## config.mk

```make
export PLATFORM = ihp-sg13g2
export DESIGN_NAME = natural_log_arbiter_flat
export DESIGN_NICKNAME = d
export VERILOG_FILES = /design/src/rtl/natural_log_arbiter_if.sv /design/src/rtl/natural_log_arbiter.sv /design/src/flat_wrapper.sv
export SDC_FILE = /design/constraint.sdc
export NUM_CORES = 1
export LEC_CHECK = 0
export ABC_CLOCK_PERIOD_IN_PS = 3400
export BUFFER_PORTS_ARGS = -buffer_cell sg13g2_buf_2
export CORE_MARGIN = 18
export CORE_UTILIZATION = 54
export DETAILED_ROUTE_END_ITERATION = 12
export PLACE_DENSITY = 0.87
export REMOVE_ABC_BUFFERS = 1
export SETUP_SLACK_MARGIN = 0.05
export SLEW_MARGIN = 25
export SYNTH_ARGS = -nofsm -noshare
export SYNTH_HDL_FRONTEND = slang
export SYNTH_SLANG_ARGS = --single-unit
export TNS_END_PERCENT = 5
```

## constraint.sdc

```tcl
create_clock -name clk -period 3.4 [get_ports clk]
set_input_delay 0.17 -clock clk [delete_from_list [all_inputs] [get_ports clk]]
set_output_delay 0.17 -clock clk [all_outputs]
set_load 0.1 [all_outputs]
```

## src/rtl/natural_log_arbiter_if.sv

```systemverilog
// Requester-side bus of the shared natural-log arbiter: request strobes and operands in,
// grants, result pulses, results and busy flags out.
interface natural_log_arbiter_if #(
    parameter int NUM_REQ = 4,
    parameter int X_W     = 16,
    parameter int Y_W     = 16
);
    logic [NUM_REQ-1:0]     req_valid;
    logic [NUM_REQ*X_W-1:0] req_x;
    logic [NUM_REQ-1:0]     req_ready;
    logic [NUM_REQ-1:0]     rsp_valid;
    logic [NUM_REQ*Y_W-1:0] rsp_y;
    logic [NUM_REQ-1:0]     busy;

    modport master (
        output req_valid, req_x,
        input  req_ready, rsp_valid, rsp_y, busy
    );

    modport slave (
        input  req_valid, req_x,
        output req_ready, rsp_valid, rsp_y, busy
    );
endinterface

```

## src/rtl/natural_log_arbiter.sv

```systemverilog
// Round-robin arbiter sharing one pipelined ln(x) core among NUM_REQ requesters.
// Optional per-requester last-result cache is enabled by defining NATURAL_LOG_ARB_CACHE_EN.
module natural_log_arbiter #(
    parameter int NUM_REQ    = 4,
    parameter int X_W        = 16,
    parameter int Y_W        = 16,
    parameter int LN_LATENCY = 3
) (
    input  logic                 clk,
    input  logic                 reset_n,
    natural_log_arbiter_if.slave req_bus,
    output logic                 ln_valid,
    output logic [X_W-1:0]       ln_x,
    input  logic [Y_W-1:0]       ln_y
);
    localparam int              ID_W    = (NUM_REQ > 1) ? $clog2(NUM_REQ) : 1;
    localparam int              STAGES  = LN_LATENCY + 1;
    localparam logic [Y_W-1:0]  SAT_Y   = {1'b1, {(Y_W-1){1'b0}}};
    localparam logic [ID_W-1:0] LAST_ID = ID_W'(NUM_REQ - 1);

    typedef enum logic {IDLE, PENDING} req_state_t;

    typedef struct packed {
        logic            valid;
        logic [ID_W-1:0] id;
        logic            zero;
    } tag_t;

    req_state_t             state     [NUM_REQ];
    logic [Y_W-1:0]         rsp_y_reg [NUM_REQ];
    tag_t                   tag_pipe  [STAGES];
    tag_t                   ret;
    logic [NUM_REQ-1:0]     rsp_valid_reg;
    logic [NUM_REQ-1:0]     busy_vec;
    logic [NUM_REQ-1:0]     eligible;
    logic [NUM_REQ-1:0]     grant_onehot;
    logic [NUM_REQ*Y_W-1:0] rsp_y_flat;
    logic [ID_W-1:0]        rr_ptr;
    logic [ID_W-1:0]        grant_id;
    logic                   grant_valid;
    logic                   grant_zero;
    logic                   grant_hit;
    logic                   issue;
    logic [X_W-1:0]         grant_x;
    logic [Y_W-1:0]         hit_y;
    int                     idx;

    always_comb begin
        busy_vec   = '0;
        eligible   = '0;
        rsp_y_flat = '0;
        for (int i = 0; i < NUM_REQ; i++) begin
            busy_vec[i] = (state[i] == PENDING);
            eligible[i] = req_bus.req_valid[i] && (state[i] == IDLE);
            rsp_y_flat[i*Y_W +: Y_W] = rsp_y_reg[i];
        end
    end

    // Search from rr_ptr upward, wrapping; the first eligible requester wins.
    always_comb begin
        grant_valid = 1'b0;
        grant_id    = '0;
        idx         = 0;
        for (int k = 0; k < NUM_REQ; k++) begin
            idx = int'(rr_ptr) + k;
            if (idx >= NUM_REQ) begin
                idx = idx - NUM_REQ;
            end
            if (!grant_valid && eligible[idx]) begin
                grant_valid = 1'b1;
                grant_id    = ID_W'(idx);
            end
        end
    end

    always_comb begin
        grant_onehot = '0;
        if (grant_valid) begin
            grant_onehot[grant_id] = 1'b1;
        end
    end

    assign grant_x    = req_bus.req_x[grant_id*X_W +: X_W];
    assign grant_zero = (grant_x == '0);
    assign issue      = grant_valid && !grant_hit;
    assign ret        = tag_pipe[STAGES-1];

    assign req_bus.req_ready = grant_onehot;
    assign req_bus.rsp_valid = rsp_valid_reg;
    assign req_bus.rsp_y     = rsp_y_flat;
    assign req_bus.busy      = busy_vec;

`ifdef NATURAL_LOG_ARB_CACHE_EN
    logic [NUM_REQ-1:0] cache_valid;
    logic [X_W-1:0]     last_x [NUM_REQ];
    logic [Y_W-1:0]     last_y [NUM_REQ];
    logic [X_W-1:0]     pend_x [NUM_REQ];

    assign grant_hit = grant_valid && cache_valid[grant_id] && (last_x[grant_id] == grant_x);
    assign hit_y     = last_y[grant_id];

    // Operand is parked per requester so the return can refresh the cache entry.
    always_ff @(posedge clk or negedge reset_n) begin
        if (!reset_n) begin
            cache_valid <= '0;
            for (int i = 0; i < NUM_REQ; i++) begin
                last_x[i] <= '0;
                last_y[i] <= '0;
                pend_x[i] <= '0;
            end
        end else begin
            if (issue) begin
                pend_x[grant_id] <= grant_x;
            end
            if (ret.valid && !ret.zero) begin
                cache_valid[ret.id] <= 1'b1;
                last_x[ret.id]      <= pend_x[ret.id];
                last_y[ret.id]      <= ln_y;
            end
        end
    end
`else
    assign grant_hit = 1'b0;
    assign hit_y     = '0;
`endif

    // A returning requester is PENDING, so it can never be the one granted this cycle.
    always_ff @(posedge clk or negedge reset_n) begin
        if (!reset_n) begin
            rr_ptr        <= '0;
            ln_valid      <= 1'b0;
            ln_x          <= '0;
            rsp_valid_reg <= '0;
            for (int i = 0; i < NUM_REQ; i++) begin
                state[i]     <= IDLE;
                rsp_y_reg[i] <= '0;
            end
            for (int s = 0; s < STAGES; s++) begin
                tag_pipe[s] <= '0;
            end
        end else begin
            ln_valid <= issue && !grant_zero;
            if (issue && !grant_zero) begin
                ln_x <= grant_x;
            end

            tag_pipe[0].valid <= issue;
            tag_pipe[0].id    <= grant_id;
            tag_pipe[0].zero  <= grant_zero;
            for (int s = 1; s < STAGES; s++) begin
                tag_pipe[s] <= tag_pipe[s-1];
            end

            rsp_valid_reg <= '0;
            if (ret.valid) begin
                rsp_valid_reg[ret.id] <= 1'b1;
                rsp_y_reg[ret.id]     <= ret.zero ? SAT_Y : ln_y;
                state[ret.id]         <= IDLE;
            end

            if (grant_valid) begin
                rr_ptr <= (grant_id == LAST_ID) ? '0 : grant_id + 1'b1;
                if (grant_hit) begin
                    rsp_valid_reg[grant_id] <= 1'b1;
                    rsp_y_reg[grant_id]     <= hit_y;
                end else begin
                    state[grant_id] <= PENDING;
                end
            end
        end
    end
endmodule

```

## src/flat_wrapper.sv

```systemverilog
// flat-port wrapper written by rule: the top's interface ports become plain ports
module natural_log_arbiter_flat 
#(
    parameter int NUM_REQ    = 4,
    parameter int X_W        = 16,
    parameter int Y_W        = 16,
    parameter int LN_LATENCY = 3
)
  (clk, reset_n, ln_valid, ln_x, ln_y, req_bus_req_valid, req_bus_req_x, req_bus_req_ready, req_bus_rsp_valid, req_bus_rsp_y, req_bus_busy);
  natural_log_arbiter_if #(.NUM_REQ(NUM_REQ), .X_W(X_W), .Y_W(Y_W)) req_bus_i ();
  input  logic clk;
  input  logic reset_n;
  output logic ln_valid;
  output logic [X_W-1:0] ln_x;
  input  logic [Y_W-1:0] ln_y;
  input wire logic [$bits(req_bus_i.req_valid)-1:0] req_bus_req_valid;
  input wire logic [$bits(req_bus_i.req_x)-1:0] req_bus_req_x;
  output wire logic [$bits(req_bus_i.req_ready)-1:0] req_bus_req_ready;
  output wire logic [$bits(req_bus_i.rsp_valid)-1:0] req_bus_rsp_valid;
  output wire logic [$bits(req_bus_i.rsp_y)-1:0] req_bus_rsp_y;
  output wire logic [$bits(req_bus_i.busy)-1:0] req_bus_busy;
  assign req_bus_i.req_valid = req_bus_req_valid;
  assign req_bus_i.req_x = req_bus_req_x;
  assign req_bus_req_ready = req_bus_i.req_ready;
  assign req_bus_rsp_valid = req_bus_i.rsp_valid;
  assign req_bus_rsp_y = req_bus_i.rsp_y;
  assign req_bus_busy = req_bus_i.busy;
  natural_log_arbiter #(.NUM_REQ(NUM_REQ), .X_W(X_W), .Y_W(Y_W), .LN_LATENCY(LN_LATENCY)) u_core (.clk(clk), .reset_n(reset_n), .req_bus(req_bus_i), .ln_valid(ln_valid), .ln_x(ln_x), .ln_y(ln_y));
endmodule
```

# Word-level counts from Yosys, hierarchy flattened
# Index checks and enable logic that the tools add are counted.
# classes
eq_ne,1
shifts,1
n_mux,41
reduce_logical,17
n_lt_le_gt_ge,16
n_div,0
bitwise_logic,9
n_mul,0
add_sub_neg,8
# op_table
operator,n
32-bit by 4-bit < comparator with 1-bit output (second input constant),4
32-bit two-way mux,4
32-bit by 4-bit greater-or-equal comparator with 1-bit output (second input constant),3
32-bit by 4-bit subtractor with 32-bit output (second input constant),3
64-bit bitwise mux,1
64-bit by 7-bit indexed part select with 16-bit output,1
16-bit demux with 2-bit select,1
16-bit two-way mux,2
16-bit zero test,1
1-bit two-way mux,16
4-bit two-way mux,4
1-bit logical AND,12
2-bit two-way mux,5
1-bit binary-select mux with 2-bit select,4
1-bit demux with 2-bit select,4
2-bit by 2-bit adder with 3-bit output (second input constant),2
3-bit greater-or-equal comparator (second input constant),2
2-bit by 3-bit < comparator with 1-bit output (second input constant),2
3-bit by 1-bit < comparator with 1-bit output (second input constant),2
2-bit inverter with 3-bit output,2
4-bit AND,1
2-bit by 1-bit greater-or-equal comparator with 1-bit output (second input constant),2
1-bit zero test,4
1-bit inverter,4
other kinds (7),7
# word_totals
reg_bits,107
word_cells,117
in_bits,86
ramBits,0
out_inout_bits,93
rom_bits,0
latchBits,0
memories,0

# Logic depth before layout (Yosys ltp)
# Gate-level depths: netlist of run 1.
# depth
word_depth,22
mapped_depth,11

# Worst setup path after synthesis of run 1
# OpenSTA, ideal clock, no wires.
# synth_timing
kind,flip-flop to flip-flop
startpoint,"register u_core.state, in the netlist u_core.req_bus.busy[1]"
endpoint,"register u_core.state, in the netlist u_core.req_bus.busy[0]"
path_stages_with_launch,10
setup_time_ps,130
arrival_ps,2434
n_path_buf,2
path_slack_ps,836
cell_sequence,dfrbpq_1 -> nand2b_2 -> a21o_1 -> a21oi_1 -> nand2b_2 -> inv_2 -> buf_8 -> buf_1 -> nor3_1 -> a21o_1
# synth_between
elab_chain_len,22
word_cells_on_any_way,36
# synth_rtl
element,line,text
start: declaration,natural_log_arbiter.sv:29,req_state_t state [NUM_REQ];
start signal: indexed assignment,natural_log_arbiter.sv:135,state[i] <= IDLE;
start signal: indexed assignment,natural_log_arbiter.sv:158,state[ret.id] <= IDLE;
start signal: indexed assignment,natural_log_arbiter.sv:167,state[grant_id] <= PENDING;
1-bit inverter (*),natural_log_arbiter.sv:54,eligible[i] = req_bus.req_valid[i] && (state[i] == IDLE);
1-bit logical AND (*),natural_log_arbiter.sv:54,
1-bit binary-select mux with 2-bit select,natural_log_arbiter.sv:69,if (!grant_valid && eligible[idx]) begin
1-bit two-way mux (implied by the code) (2 in series),natural_log_arbiter.sv:69,
1-bit two-way mux,natural_log_arbiter.sv:69,
1-bit zero test,natural_log_arbiter.sv:69,
1-bit logical AND,natural_log_arbiter.sv:69,
1-bit two-way mux,natural_log_arbiter.sv:69,
[6 not listed],n/a,
via u_core.grant_id[1],natural_log_arbiter.sv:39,logic [ID_W-1:0] grant_id;
2-bit inverter with 3-bit output (*),n/a,
3-bit greater-or-equal comparator or 3-bit by 1-bit < comparator with 1-bit output (tied branches),n/a,
1-bit logical AND,n/a,
1-bit two-way mux (implied by the code),natural_log_arbiter.sv:167,
1-bit demux with 2-bit select (*),natural_log_arbiter.sv:167,
4-bit bitwise OR (no source line) (*),n/a,
4-bit two-way mux (*),natural_log_arbiter.sv:161,if (grant_valid) begin
# Mark *: on every way through the listed nets, which the timed path passes. The rest lies on a longest branch. The select of a mux whose other input is x is not followed.
# A chain may end at the register's enable or synchronous reset.

# Final worst setup path of run 1
# layout_timing
startpoint,register u_core.rr_ptr[1]
endpoint,register u_core.ln_x[5]
# layout_between
elab_chain_len,19
word_cells_on_any_way,45
# layout_rtl
element,line,text
start: declaration,natural_log_arbiter.sv:38,logic [ID_W-1:0] rr_ptr;
start signal: assignment,natural_log_arbiter.sv:162,rr_ptr <= (grant_id == LAST_ID) ? '0 : grant_id + 1'b1;
branches (longest 19 deep; another with 32-bit by 4-bit subtractor with 32-bit output),n/a,
end signal: assignment,natural_log_arbiter.sv:144,ln_x <= grant_x;
end: declaration,natural_log_arbiter.sv:13,"output logic [X_W-1:0] ln_x,"
# Parallel ways; which one is timed is not known. The select of a mux whose other input is x is not followed.

==> results of run 1 <==
## kinds of logic after synthesis
group	count (synthesis)	share of synthesized area
and+or+nand+nor	135	0.140
muxes	33	0.112
AOI/OAI and AO/OA	79	0.0891
buffers and inverters	33	0.0323
DFF	107	0.627
## worst paths after layout
kind,start,endpoint,cells past startpoint
max in group asynchronous,reset_n,u_core.ret[0],5
worst max register to register,u_core.rr_ptr[1],u_core.ln_x[5],11
min in group clk,ln_y[5],u_core.req_bus.rsp_y[21],3
worst max-delay path,u_core.rr_ptr[1],u_core.ln_x[5],11
worst min-delay path,reset_n,u_core.req_bus.rsp_y[15],1
worst min register to register,u_core.tag_pipe[12],u_core.tag_pipe[8],0
## synthesized netlist by cell type (5+ instances only)
library cell  number
nor3_1             5
o21ai_1           70
nand2_1           71
mux4_1            17
dfrbpq_1         107
inv_1             10
a21o_1             6
nor2_1             7
mux2_1            16
nor4_1            10
buf_1             17
nand2b_1          19
## routing by layer
layer   track usage  up-vias  routed length, um
Metal4      0.00389        2                530
Metal3        0.161      101               8940
Metal5            0        -                 15
Metal2        0.234     1775               9220
Metal1            -     1890                  -
## power groups by stage
stage / clock network (uW) / logic (uW) / registers [uW]
after floorplan: 0 / 898 / 4400
after global placement: 0 / 3200 / 2730
after detailed placement: 0 / 3260 / 2750
after CTS: 658 / 3270 / 2730
after global routing: 698 / 3400 / 2770
final: 648 / 3260 / 2730
## layout make-up
| class | count | area (um^2) | share of cell area |
|---|---|---|---|
| sequential | 107 | 5240 | 0.499 |
| multi-input combinational | 247 | 2850 | 0.272 |
| timing repair buffer | 222 | 1930 | 0.184 |
| clock buffer | 17 | 392 | 0.0373 |
| inverter | 11 | 61.7 | 0.00587 |
| clock inverter | 5 | 27.2 | 0.00259 |
## critical path: cells and delay by family (launching register included)
| family | cells | cell delay [ps] |
|---|---|---|
| AOI/OAI and AO/OA | 2 | 280 |
| buffers and inverters | 4 | 880 |
| and+or+nand+nor | 3 | 340 |
| muxes | 2 | 490 |
| DFF | 1 | 230 |
## placed cells by master, fill, tap and decap left out, drive strengths merged, types with 6 or more instances in the layout
master / n
buf: 239
dfrbpq: 107
nand2: 71
o21ai: 70
nand2b: 22
mux4: 17
mux2: 16
inv: 16
nor4: 12
nor2: 7
a21o: 6
## per-stage QoR
| step | TNS [ps] | utilization | instances | cell area (um^2) | worst slack [ps] |
|---|---|---|---|---|---|
| after floorplan | -752 | - | 365 | 8160 | -286 |
| after global placement | 0 | 0.674 | 587 | 10100 | 1190 |
| after detailed placement | 0 | 0.674 | 587 | 10100 | 1080 |
| after CTS | 0 | 0.702 | 609 | 10500 | 1070 |
| after global routing | 0 | 0.702 | 609 | 10500 | 893 |
| final | 0 | 0.702 | 609 | 10500 | 1060 |
==> run_results.csv, run 1 <==
group,metric,value,unit
sta,hold_slack,67.6,ps
placement,port_buffers,178,
clocking,cts.repair.resized,0,
sta,drv_fanout,1,
sta,rsz0062_at_grt,"no",
clocking,ctsHtreeMaxLevel,4,
global_routing,grt_overflow,0,
detailed_routing,ant_nets,0,
setup_path,required,3620,ps
finish,antenna_cells,0,
detailed_routing,drc,0,
detailed_routing,firstDrtPassIters,5,
power,ir_worst_vdd,10100,uV
setup_path,critical-path-max-stage-delay,280,ps
detailed_routing,drt_iter0_drc,265,
sta,finalSetupViolCount,0,
yosys,synthCells,387,
floorplan,initial_core_util,0.559,
yosys,netlist_area,8370,um^2
yosys,synth_top_cell_area_share,0.627,
placement,gp_congestion,0.612,
sta,period_needed,2340,ps
global_routing,antenna_found_initial,0,
sta,max_freq,427,MHz
clocking,cts_buffers,17,
detailed_routing,routed_wl,18700,um
setup_path,worst-path-max-fanout,8,
detailed_routing,vias,3768,
floorplan,core-area,15000,um^2
yosys,ys.flop_type,"dfrbpq_1",
yosys,avgSynthCellArea,21.6,um^2
status,violations,"fanout limit",
floorplan,die_w,160,um
clocking,cts_hold_buf,0,
power,cellLeakagePower,0.357,uW
detailed_routing,routed_via_density,6.19,
floorplan,rows,32,
power,p_seq_frac,0.411,
floorplan,die_h,160,um
clocking,cts-root-buf,"buf_4",
setup_path,reg2reg_slack,1060,ps
setup_path,cp_slowest_cell,"mux4_1",
placement,post-dp-hpwl,15200,um
sta,slew_viol_final,0,
setup_path,path_class,"flip-flop to flip-flop",
power,p_int,3690,uW
detailed_routing,wl_per_cell,30.7,um
yosys,ys_seq_area_frac,0.627,
power,p_per_area,632,nW/um^2
sta,finClkSkew,5.29,ps
floorplan,taps,0,
sta,tightest_slew,354,ps
setup_path,endpoint_kind,"flip-flop",
setup_path,crit_path_start_kind,"flip-flop",
finish,fillers,663,
global_routing,grt_start_max_net_pins,17,
power,power.total,6640,uW
sta,slew_headroom,0.859,
power,p_sw,2950,uW
finish,area_growth,25.6,%
yosys,yosys.area.top_type,"dfrbpq_1",
yosys,yosysUniqueCellTypes,28,
global_routing,grt_first_pass_wirelength,28300,um
clocking,clock_latency,340,ps
setup_path,cpMostUsedCell,"buf_1",
min_path,hp-class,"input pin to asynchronous set/reset pin",
job,cap_violations,0,
power,combPwrFrac,0.491,
setup_path,path_cells,"nand3b_1 > a21o_1 > nand4_1 > buf_1 > buf_1 > mux4_1 > nor2b_1 > a21oi_2 > buf_1 > buf_1 > mux2_1",
global_routing,grt_use_total,0.0974,
clocking,cts_tree,"done",
global_routing,grt_pass1_vias,3942,
status,outcome,"complete, but fails checks",
power,p_sw_frac,0.445,
floorplan,io_pins,179,
power,pwr-share-clk,0.098,
setup_path,worstPathArrival,2560,ps
yosys,yosys-top-cells-area,"dfrbpq_1, mux4_1, o21ai_1",
yosys,ys_warn_count,1,
sta,hold_violations,0,
yosys,ys_ff_latch,107,
clocking,cts.clk_slew.worst_paths,40,ps
finish,largest_reg_flops,64,
sta,period_share,0.688,
floorplan,die-area,25800,um^2
clocking,cts_sinks,107,
clocking,post-cts-setup-buffers,0,
finish,drive_gt1_frac,0.335,
finish,fin_nets,692,
clocking,clockBufferDepth,2,
No activity file was read; power rests on OpenSTA's default activity.
==> run 2: changes to the inputs <==
--- a/config.mk
+++ b/config.mk
@@ -5,12 +5,13 @@
 export SDC_FILE = /design/constraint.sdc
 export NUM_CORES = 1
 export LEC_CHECK = 0
-export ABC_CLOCK_PERIOD_IN_PS = 3400
+export ABC_AREA = 1
+export ABC_CLOCK_PERIOD_IN_PS = 2400
 export BUFFER_PORTS_ARGS = -buffer_cell sg13g2_buf_2
 export CORE_MARGIN = 18
-export CORE_UTILIZATION = 54
+export CORE_UTILIZATION = 52
 export DETAILED_ROUTE_END_ITERATION = 12
-export PLACE_DENSITY = 0.87
+export PLACE_DENSITY = 0.82
 export REMOVE_ABC_BUFFERS = 1
 export SETUP_SLACK_MARGIN = 0.05
 export SLEW_MARGIN = 25
==> constraint.sdc (replaced) <==
create_clock -name clk -period 2.4 [get_ports clk]
set_input_delay 0.12 -clock clk [delete_from_list [all_inputs] [get_ports clk]]
set_output_delay 0.12 -clock clk [all_outputs]
set_load 0.1 [all_outputs]
==> run 2 against run 1 <==
  * The flow still finishes with violations (fanout limit)
  * Largest cell class unchanged
  * Synthesized cell count rose by 28%
  * Flip-flop and latch count did not move
  * Count of clock-buffer cells in the layout is the same
==> run_results.csv, run 2 <==
group,metric,value,unit
status,outcome,"complete, but fails checks",
status,violations,"fanout limit",
placement,port_buffers,178,
setup_path,required,2610,ps
clocking,clock_latency,330,ps
power,cellLeakagePower,0.468,uW
detailed_routing,routed_wl,19400,um
detailed_routing,ant_nets,0,
sta,rsz0062_at_grt,"no",
floorplan,initial_core_util,0.525,
sta,slew_viol_final,0,
yosys,yosys.area.top_type,"dfrbpq_1",
yosys,synthCells,494,
job,cap_violations,0,
detailed_routing,firstDrtPassIters,4,
yosys,ys.flop_type,"dfrbpq_1",
yosys,netlist_top_cells_count,"dfrbpq_1, mux2_1, nand2_1",
global_routing,antenna_found_initial,0,
finish,drive_gt1_frac,0.344,
detailed_routing,drt_iter0_drc,247,
detailed_routing,wl_metal4,353,um
sta,tightest_slew,554,ps
global_routing,grt_first_pass_wirelength,29600,um
yosys,ys_warn_count,1,
min_path,hp-class,"input pin to flip-flop",
sta,finClkSkew,6.57,ps
clocking,cts_buffers,17,
setup_path,worstPathArrival,2360,ps
yosys,synth_top_cell_area_share,0.567,
floorplan,core-area,17600,um^2
floorplan,die-area,28700,um^2
setup_path,r2r_end,"u_core.ln_x[3]",
yosys,synth_most_common_cell,"dfrbpq_1",
placement,gp_congestion,0.611,
sta,slew_headroom,0.779,
setup_path,endpoint_kind,"flip-flop",
setup_path,ff2ff_path_depth,20,
clocking,cts.clk_slew.worst_paths,40,ps
yosys,avgSynthCellArea,18.7,um^2
sta,period_needed,2150,ps
setup_path,worst-path-max-fanout,8,
power,p_per_area,301,nW/um^2
detailed_routing,vias,4079,
sta,period_share,0.894,
floorplan,rows,35,
detailed_routing,wl_per_cell,26.7,um
clocking,ctsHtreeMaxLevel,4,
detailed_routing,routedLengthmetal2,9320,um
floorplan,die_w,169,um
yosys,netlist_area,9240,um^2
min_path,worstHoldEndpoint,"u_core.req_bus.rsp_y[2]",
finish,final_cell_mix,"buf_2, dfrbpq_1, mux2_1",
global_routing,grt_pass1_vias,4321,
min_path,holdPathStages,3,
finish,final_common_cell,"buf_2",
min_path,min_from,"ln_y[2]",
setup_path,crit_path_start_kind,"flip-flop",
placement,dpl_worst_slack,111,ps
detailed_routing,drc,0,
clocking,cts_hold_buf,0,
clocking,cts_sinks,107,
yosys,yosys-top-cells-area,"dfrbpq_1, mux2_1, nor2b_1",
global_routing,grt_use_total,0.0912,
sta,drv_fanout,1,
sta,layout_setup_ws,254,ps
setup_path,reg2reg_from,"u_core.rr_ptr[0]",
floorplan,io_pins,179,
floorplan,taps,0,
clocking,cts-root-buf,"buf_4",
yosys,ys_ff_latch,107,
finish,fin_nets,809,
yosys,ys_seq_area_frac,0.567,
setup_path,path_class,"flip-flop to flip-flop",
sta,finalSetupViolCount,0,
clocking,cts_tree,"done",
finish,area_growth,22.9,%
power,power.total,3420,uW
detailed_routing,highest_layer,"Metal4",
power,ir_worst_vdd,4540,uV
detailed_routing,routed-wl-metal3,9720,um
clocking,clockBufferDepth,2,
placement,post-dp-hpwl,16000,um
sta,max_freq,466,MHz
floorplan,die_h,169,um
sta,hold_violations,0,
detailed_routing,routed_via_density,5.62,
finish,fin_area,11400,um^2
setup_path,reg2reg_slack,250,ps
global_routing,grt_start_max_net_pins,17,
finish,largest_reg_flops,64,
placement,place_area,10900,um^2
sta,tns,0,ps
yosys,yosysUniqueCellTypes,23,
global_routing,grt_overflow,0,
finish,antenna_cells,0,
run 2: changes by cell type after synthesis, sizes merged, moves of 22 or more:
cell / delta
inv: +35
mux2: +48
nand2b: -22
nand3: +31
nor2: +39
nor2b: +43
nor3: +25
o21ai: -65
run 2: power breakdown:
group | switching, uW | internal, uW
sequential | 0.000690 | 2390
clock | 398 | 509
combinational | 60.2 | 61.5
total | 458 | 2970
run 2: kinds of logic (layout without fill, tap and decap cells):
logic type / after synthesis / after routing / synth area share
AOI/OAI and AO/OA: 12 / 12 / 0.0124
DFF: 107 / 107 / 0.567
buffers and inverters: 71 / 303 / 0.0674
and+or+nand+nor: 239 / 239 / 0.226
xor gates and xnor gates: 1 / 1 / 0.00157
muxes: 64 / 64 / 0.126
run 2: worst max-delay path: stages, from the launching register on:
cell and delay (ps):
dfrbpq_2 240, buf_1 120, nand3_1 140, nand3_1 110, nand2_1 90, nand2_1 60
nand3_1 100, nand2_2 70, buf_2 130, buf_1 130, nor3_1 60, nor2_1 70
nand2_1 90, nor2_1 80, nand2_1 70, nor2_2 70, nand2_2 100, nand2_2 60
buf_4 140, nand2_1 70, nand2_1 30
run 2: worst max path at each step:
stage                           start        endpoint  cells past startpoint
2_1_floorplan  u_core.req_bus.busy[3]  u_core.ln_x[0]                     17
3_3_place_gp         u_core.rr_ptr[0]  u_core.ln_x[0]                     20
3_5_place_dp         u_core.rr_ptr[0]  u_core.ln_x[3]                     20
4_1_cts              u_core.rr_ptr[0]  u_core.ln_x[3]                     20
5_1_grt              u_core.rr_ptr[0]  u_core.ln_x[3]                     20
6_report             u_core.rr_ptr[0]  u_core.ln_x[3]                     20
run 2: routing by layer:
metal	up-vias	global-route usage
Metal2	1853	0.212
Metal3	91	0.158
Metal4	0	0.000958
Metal1	2135	-
Metal5	-	0
run 2: stage by stage:
step | utilization | hold WS [ps] | cells
6_report | 0.646 | 87.9 | 726
5_1_grt | 0.646 | 55.1 | 726
4_1_cts | 0.643 | 69.0 | 723
3_5_place_dp | 0.619 | 184 | 701
3_3_place_gp | 0.619 | 184 | 701
2_1_floorplan | - | 184 | 469
run 2: area by class of cell:
type / count / area (um^2)
clock buffer: 17 / 392
clock inverter: 5 / 27.2
fill: 848 / 6230
inverter: 46 / 258
multi-input combinational: 316 / 3370
sequential: 107 / 5240
timing repair buffer: 235 / 2060
run 2: timing repair:
item | CTS | global route
setup buffers | 0 | 3
resized for setup | 0 | 9
setup endpoints to repair | 0 | 17
==> run 3: changes to the inputs <==
--- a/config.mk
+++ b/config.mk
@@ -6,12 +6,12 @@
 export NUM_CORES = 1
 export LEC_CHECK = 0
 export ABC_AREA = 1
-export ABC_CLOCK_PERIOD_IN_PS = 2400
+export ABC_CLOCK_PERIOD_IN_PS = 1790
 export BUFFER_PORTS_ARGS = -buffer_cell sg13g2_buf_2
 export CORE_MARGIN = 18
-export CORE_UTILIZATION = 52
+export CORE_UTILIZATION = 47
 export DETAILED_ROUTE_END_ITERATION = 12
-export PLACE_DENSITY = 0.82
+export PLACE_DENSITY = 0.78
 export REMOVE_ABC_BUFFERS = 1
 export SETUP_SLACK_MARGIN = 0.05
 export SLEW_MARGIN = 25
==> constraint.sdc (replaced) <==
create_clock -name clk -period 1.79 [get_ports clk]
set_input_delay 0.0895 -clock clk [delete_from_list [all_inputs] [get_ports clk]]
set_output_delay 0.0895 -clock clk [all_outputs]
set_load 0.1 [all_outputs]
==> run 3 against run 2 <==
  * The flow finishes with violations (fanout limit, setup timing)
  * Combinational power increased by 48%
  * Non-clock buffer count increased by 71
  * First-iteration DRC count decreased by 6.1%
  * Register-to-register slack got worse by 480 ps
  * Via count increased by 6.1%
  * Routed wire length increased by 7.6%
==> run_results.csv, run 3 (same netlist as run 2, synthesis figures left out) <==
group,metric,value,unit
clocking,clockBufferDepth,2,
sta,hold_violations,0,
finish,final_common_cell,"buf_2",
power,ir_worst_vdd,2820,uV
detailed_routing,drt_iter0_drc,232,
placement,dpl_worst_slack,-211,ps
status,outcome,"complete, but fails checks",
floorplan,taps,0,
power,p_sw,741,uW
sta,tightest_slew,282,ps
global_routing,grt_pass1_vias,4561,
sta,finClkSkew,6.25,ps
floorplan,die-area,31000,um^2
finish,largest_reg_flops,64,
finish,fin_area,12700,um^2
finish,fillers,863,
clocking,cts_sinks,107,
setup_path,path_class,"flip-flop to flip-flop",
finish,area_growth,37.2,%
detailed_routing,ant_nets,0,
floorplan,rows,36,
finish,final_cell_count_no_fill,797,
sta,hold_slack,42.8,ps
sta,layout_setup_ws,-231,ps
sta,rsz0062_at_grt,"yes",
detailed_routing,drc,0,
clocking,cts-root-buf,"buf_8",
sta,period_needed,2020,ps
clocking,clock_latency,290,ps
setup_path,crit_path_start_kind,"flip-flop",
detailed_routing,vias,4328,
finish,drive_gt1_frac,0.374,
setup_path,endpoint_kind,"flip-flop",
placement,gp_congestion,0.626,
finish,antenna_cells,0,
finish,regArea,5240,um^2
clocking,cts_tree,"done",
status,violations,"fanout limit, setup timing",
global_routing,grt_first_pass_wirelength,31500,um
power,p_per_area,426,nW/um^2
power,power.total,5400,uW
finish,fin_nets,880,
power,p_sw_frac,0.137,
floorplan,die_h,176,um
placement,post-dp-hpwl,16500,um
placement,place_area,11400,um^2
sta,max_freq,495,MHz
power,cellLeakagePower,0.505,uW
global_routing,antenna_found_initial,0,
global_routing,grt_overflow,0,
global_routing,grt_use_total,0.0888,
detailed_routing,routed_wl,20900,um
placement,port_buffers,178,
clocking,cts_hold_buf,0,
power,combPwrFrac,0.033,
detailed_routing,firstDrtPassIters,4,
floorplan,initial_core_util,0.486,
power,p_int,4650,uW
detailed_routing,routed_via_density,5.43,
min_path,hp-class,"input pin to asynchronous set/reset pin",
setup_path,worstPathArrival,2190,ps
sta,finalSetupViolCount,20,
detailed_routing,wl_per_cell,26.2,um
setup_path,required,1960,ps
clocking,cts.clk_slew.worst_paths,30,ps
sta,slew_viol_final,0,
clocking,cts_buffers,17,
global_routing,grt_start_max_net_pins,17,
job,cap_violations,0,
sta,slew_headroom,0.888,
setup_path,worst-path-max-fanout,8,
finish,multi_input_area,3530,um^2
power,pwr-share-clk,0.370,
floorplan,die_w,176,um
setup_path,ff2ff_path_depth,23,
floorplan,core-area,19000,um^2
placement,place_inst,742,
sta,drv_fanout,1,
sta,period_share,1.13,
clocking,ctsHtreeMaxLevel,4,
floorplan,io_pins,179,
power,p_seq_frac,0.596,
finish,final_cell_mix,"buf_2, buf_1, dfrbpq_1",
[run 3: cell types whose count changed in the layout (fill, tap and decap cells not counted), moves of 3 or more]
| cell | delta |
|---|---|
| buf_4 | -3 |
| nor2b_2 | +3 |
| nor2_1 | -12 |
| buf_1 | +65 |
| nor2b_1 | -3 |
| buf_16 | +18 |
| nor2_2 | +12 |
| a21oi_2 | +4 |
| nand2_2 | +21 |
| a21oi_1 | -4 |
| nand2_1 | -21 |
| buf_2 | -9 |
[run 3: power groups by stage]
stage          logic (uW)  clock network (uW)  registers [uW]
2_1_floorplan        53.6                   0            3250
3_3_place_gp          167                   0            3250
3_5_place_dp          171                   0            3250
4_1_cts               174                2030            3220
5_1_grt               196                2120            3220
6_report              180                2000            3220
[run 3: path summary, 6_finish.rpt]
kind / start / slack (ps) / end
min in group clk: ln_y[13] / 100 / u_core.req_bus.rsp_y[45]
min: reset_n / 40 / u_core.tag_pipe[10]
max in group asynchronous: reset_n / 1230 / u_core.req_bus.busy[2]
max reg2reg: u_core.rr_ptr[0] / -230 / u_core.ln_x[3]
min reg2reg: u_core.tag_pipe[14] / 190 / u_core.tag_pipe[10]
max: u_core.rr_ptr[0] / -230 / u_core.ln_x[3]
[run 3: final cells by class]
cell class / count / share of cell area
Sequential cell: 107 / 0.414
Multi-Input combinational cell: 316 / 0.278
Timing Repair Buffer: 306 / 0.226
Clock buffer: 17 / 0.0591
Inverter: 46 / 0.0206
Clock inverter: 5 / 0.00215
[run 3: layer usage]
layer   up-vias  track usage  wire [um]
Metal1     2278            -          -
Metal3      100        0.151      10100
Metal5        -            0         23
Metal4        2      0.00161        489
Metal2     1948        0.209      10200
[run 3: critical path, stage by stage, from the launching register on]
cell and delay (ps):
dfrbpq_2 230, inv_4 50, nand3_1 130, nand2_2 70, buf_1 90, nand2_2 50
a21oi_1 100, nor2_2 70, buf_1 90, nand2_1 50, nor2b_2 60, nand2_2 70
buf_8 100, nor2b_1 40, nor2_1 80, nand2_2 70, nor2_2 90, nand2_2 70
nor2_2 60, nand2_2 80, nand2_2 70, buf_8 120, nand2_2 50, nand2_2 30
[run 3: per-stage QoR]
step / utilization / setup TNS, ps
5_1_grt: 0.667 / -7660
2_1_floorplan: - / -26060
4_1_cts: 0.653 / -2040
3_3_place_gp: 0.600 / -2080
6_report: 0.667 / -4090
3_5_place_dp: 0.600 / -3470
[run 3: repair_timing]
action | 4_1_cts | 5_1_grt
setup endpoints to repair | 22 | 23
setup buffers | 23 | 14
gates resized for setup | 12 | 40
pin swaps | 8 | 24
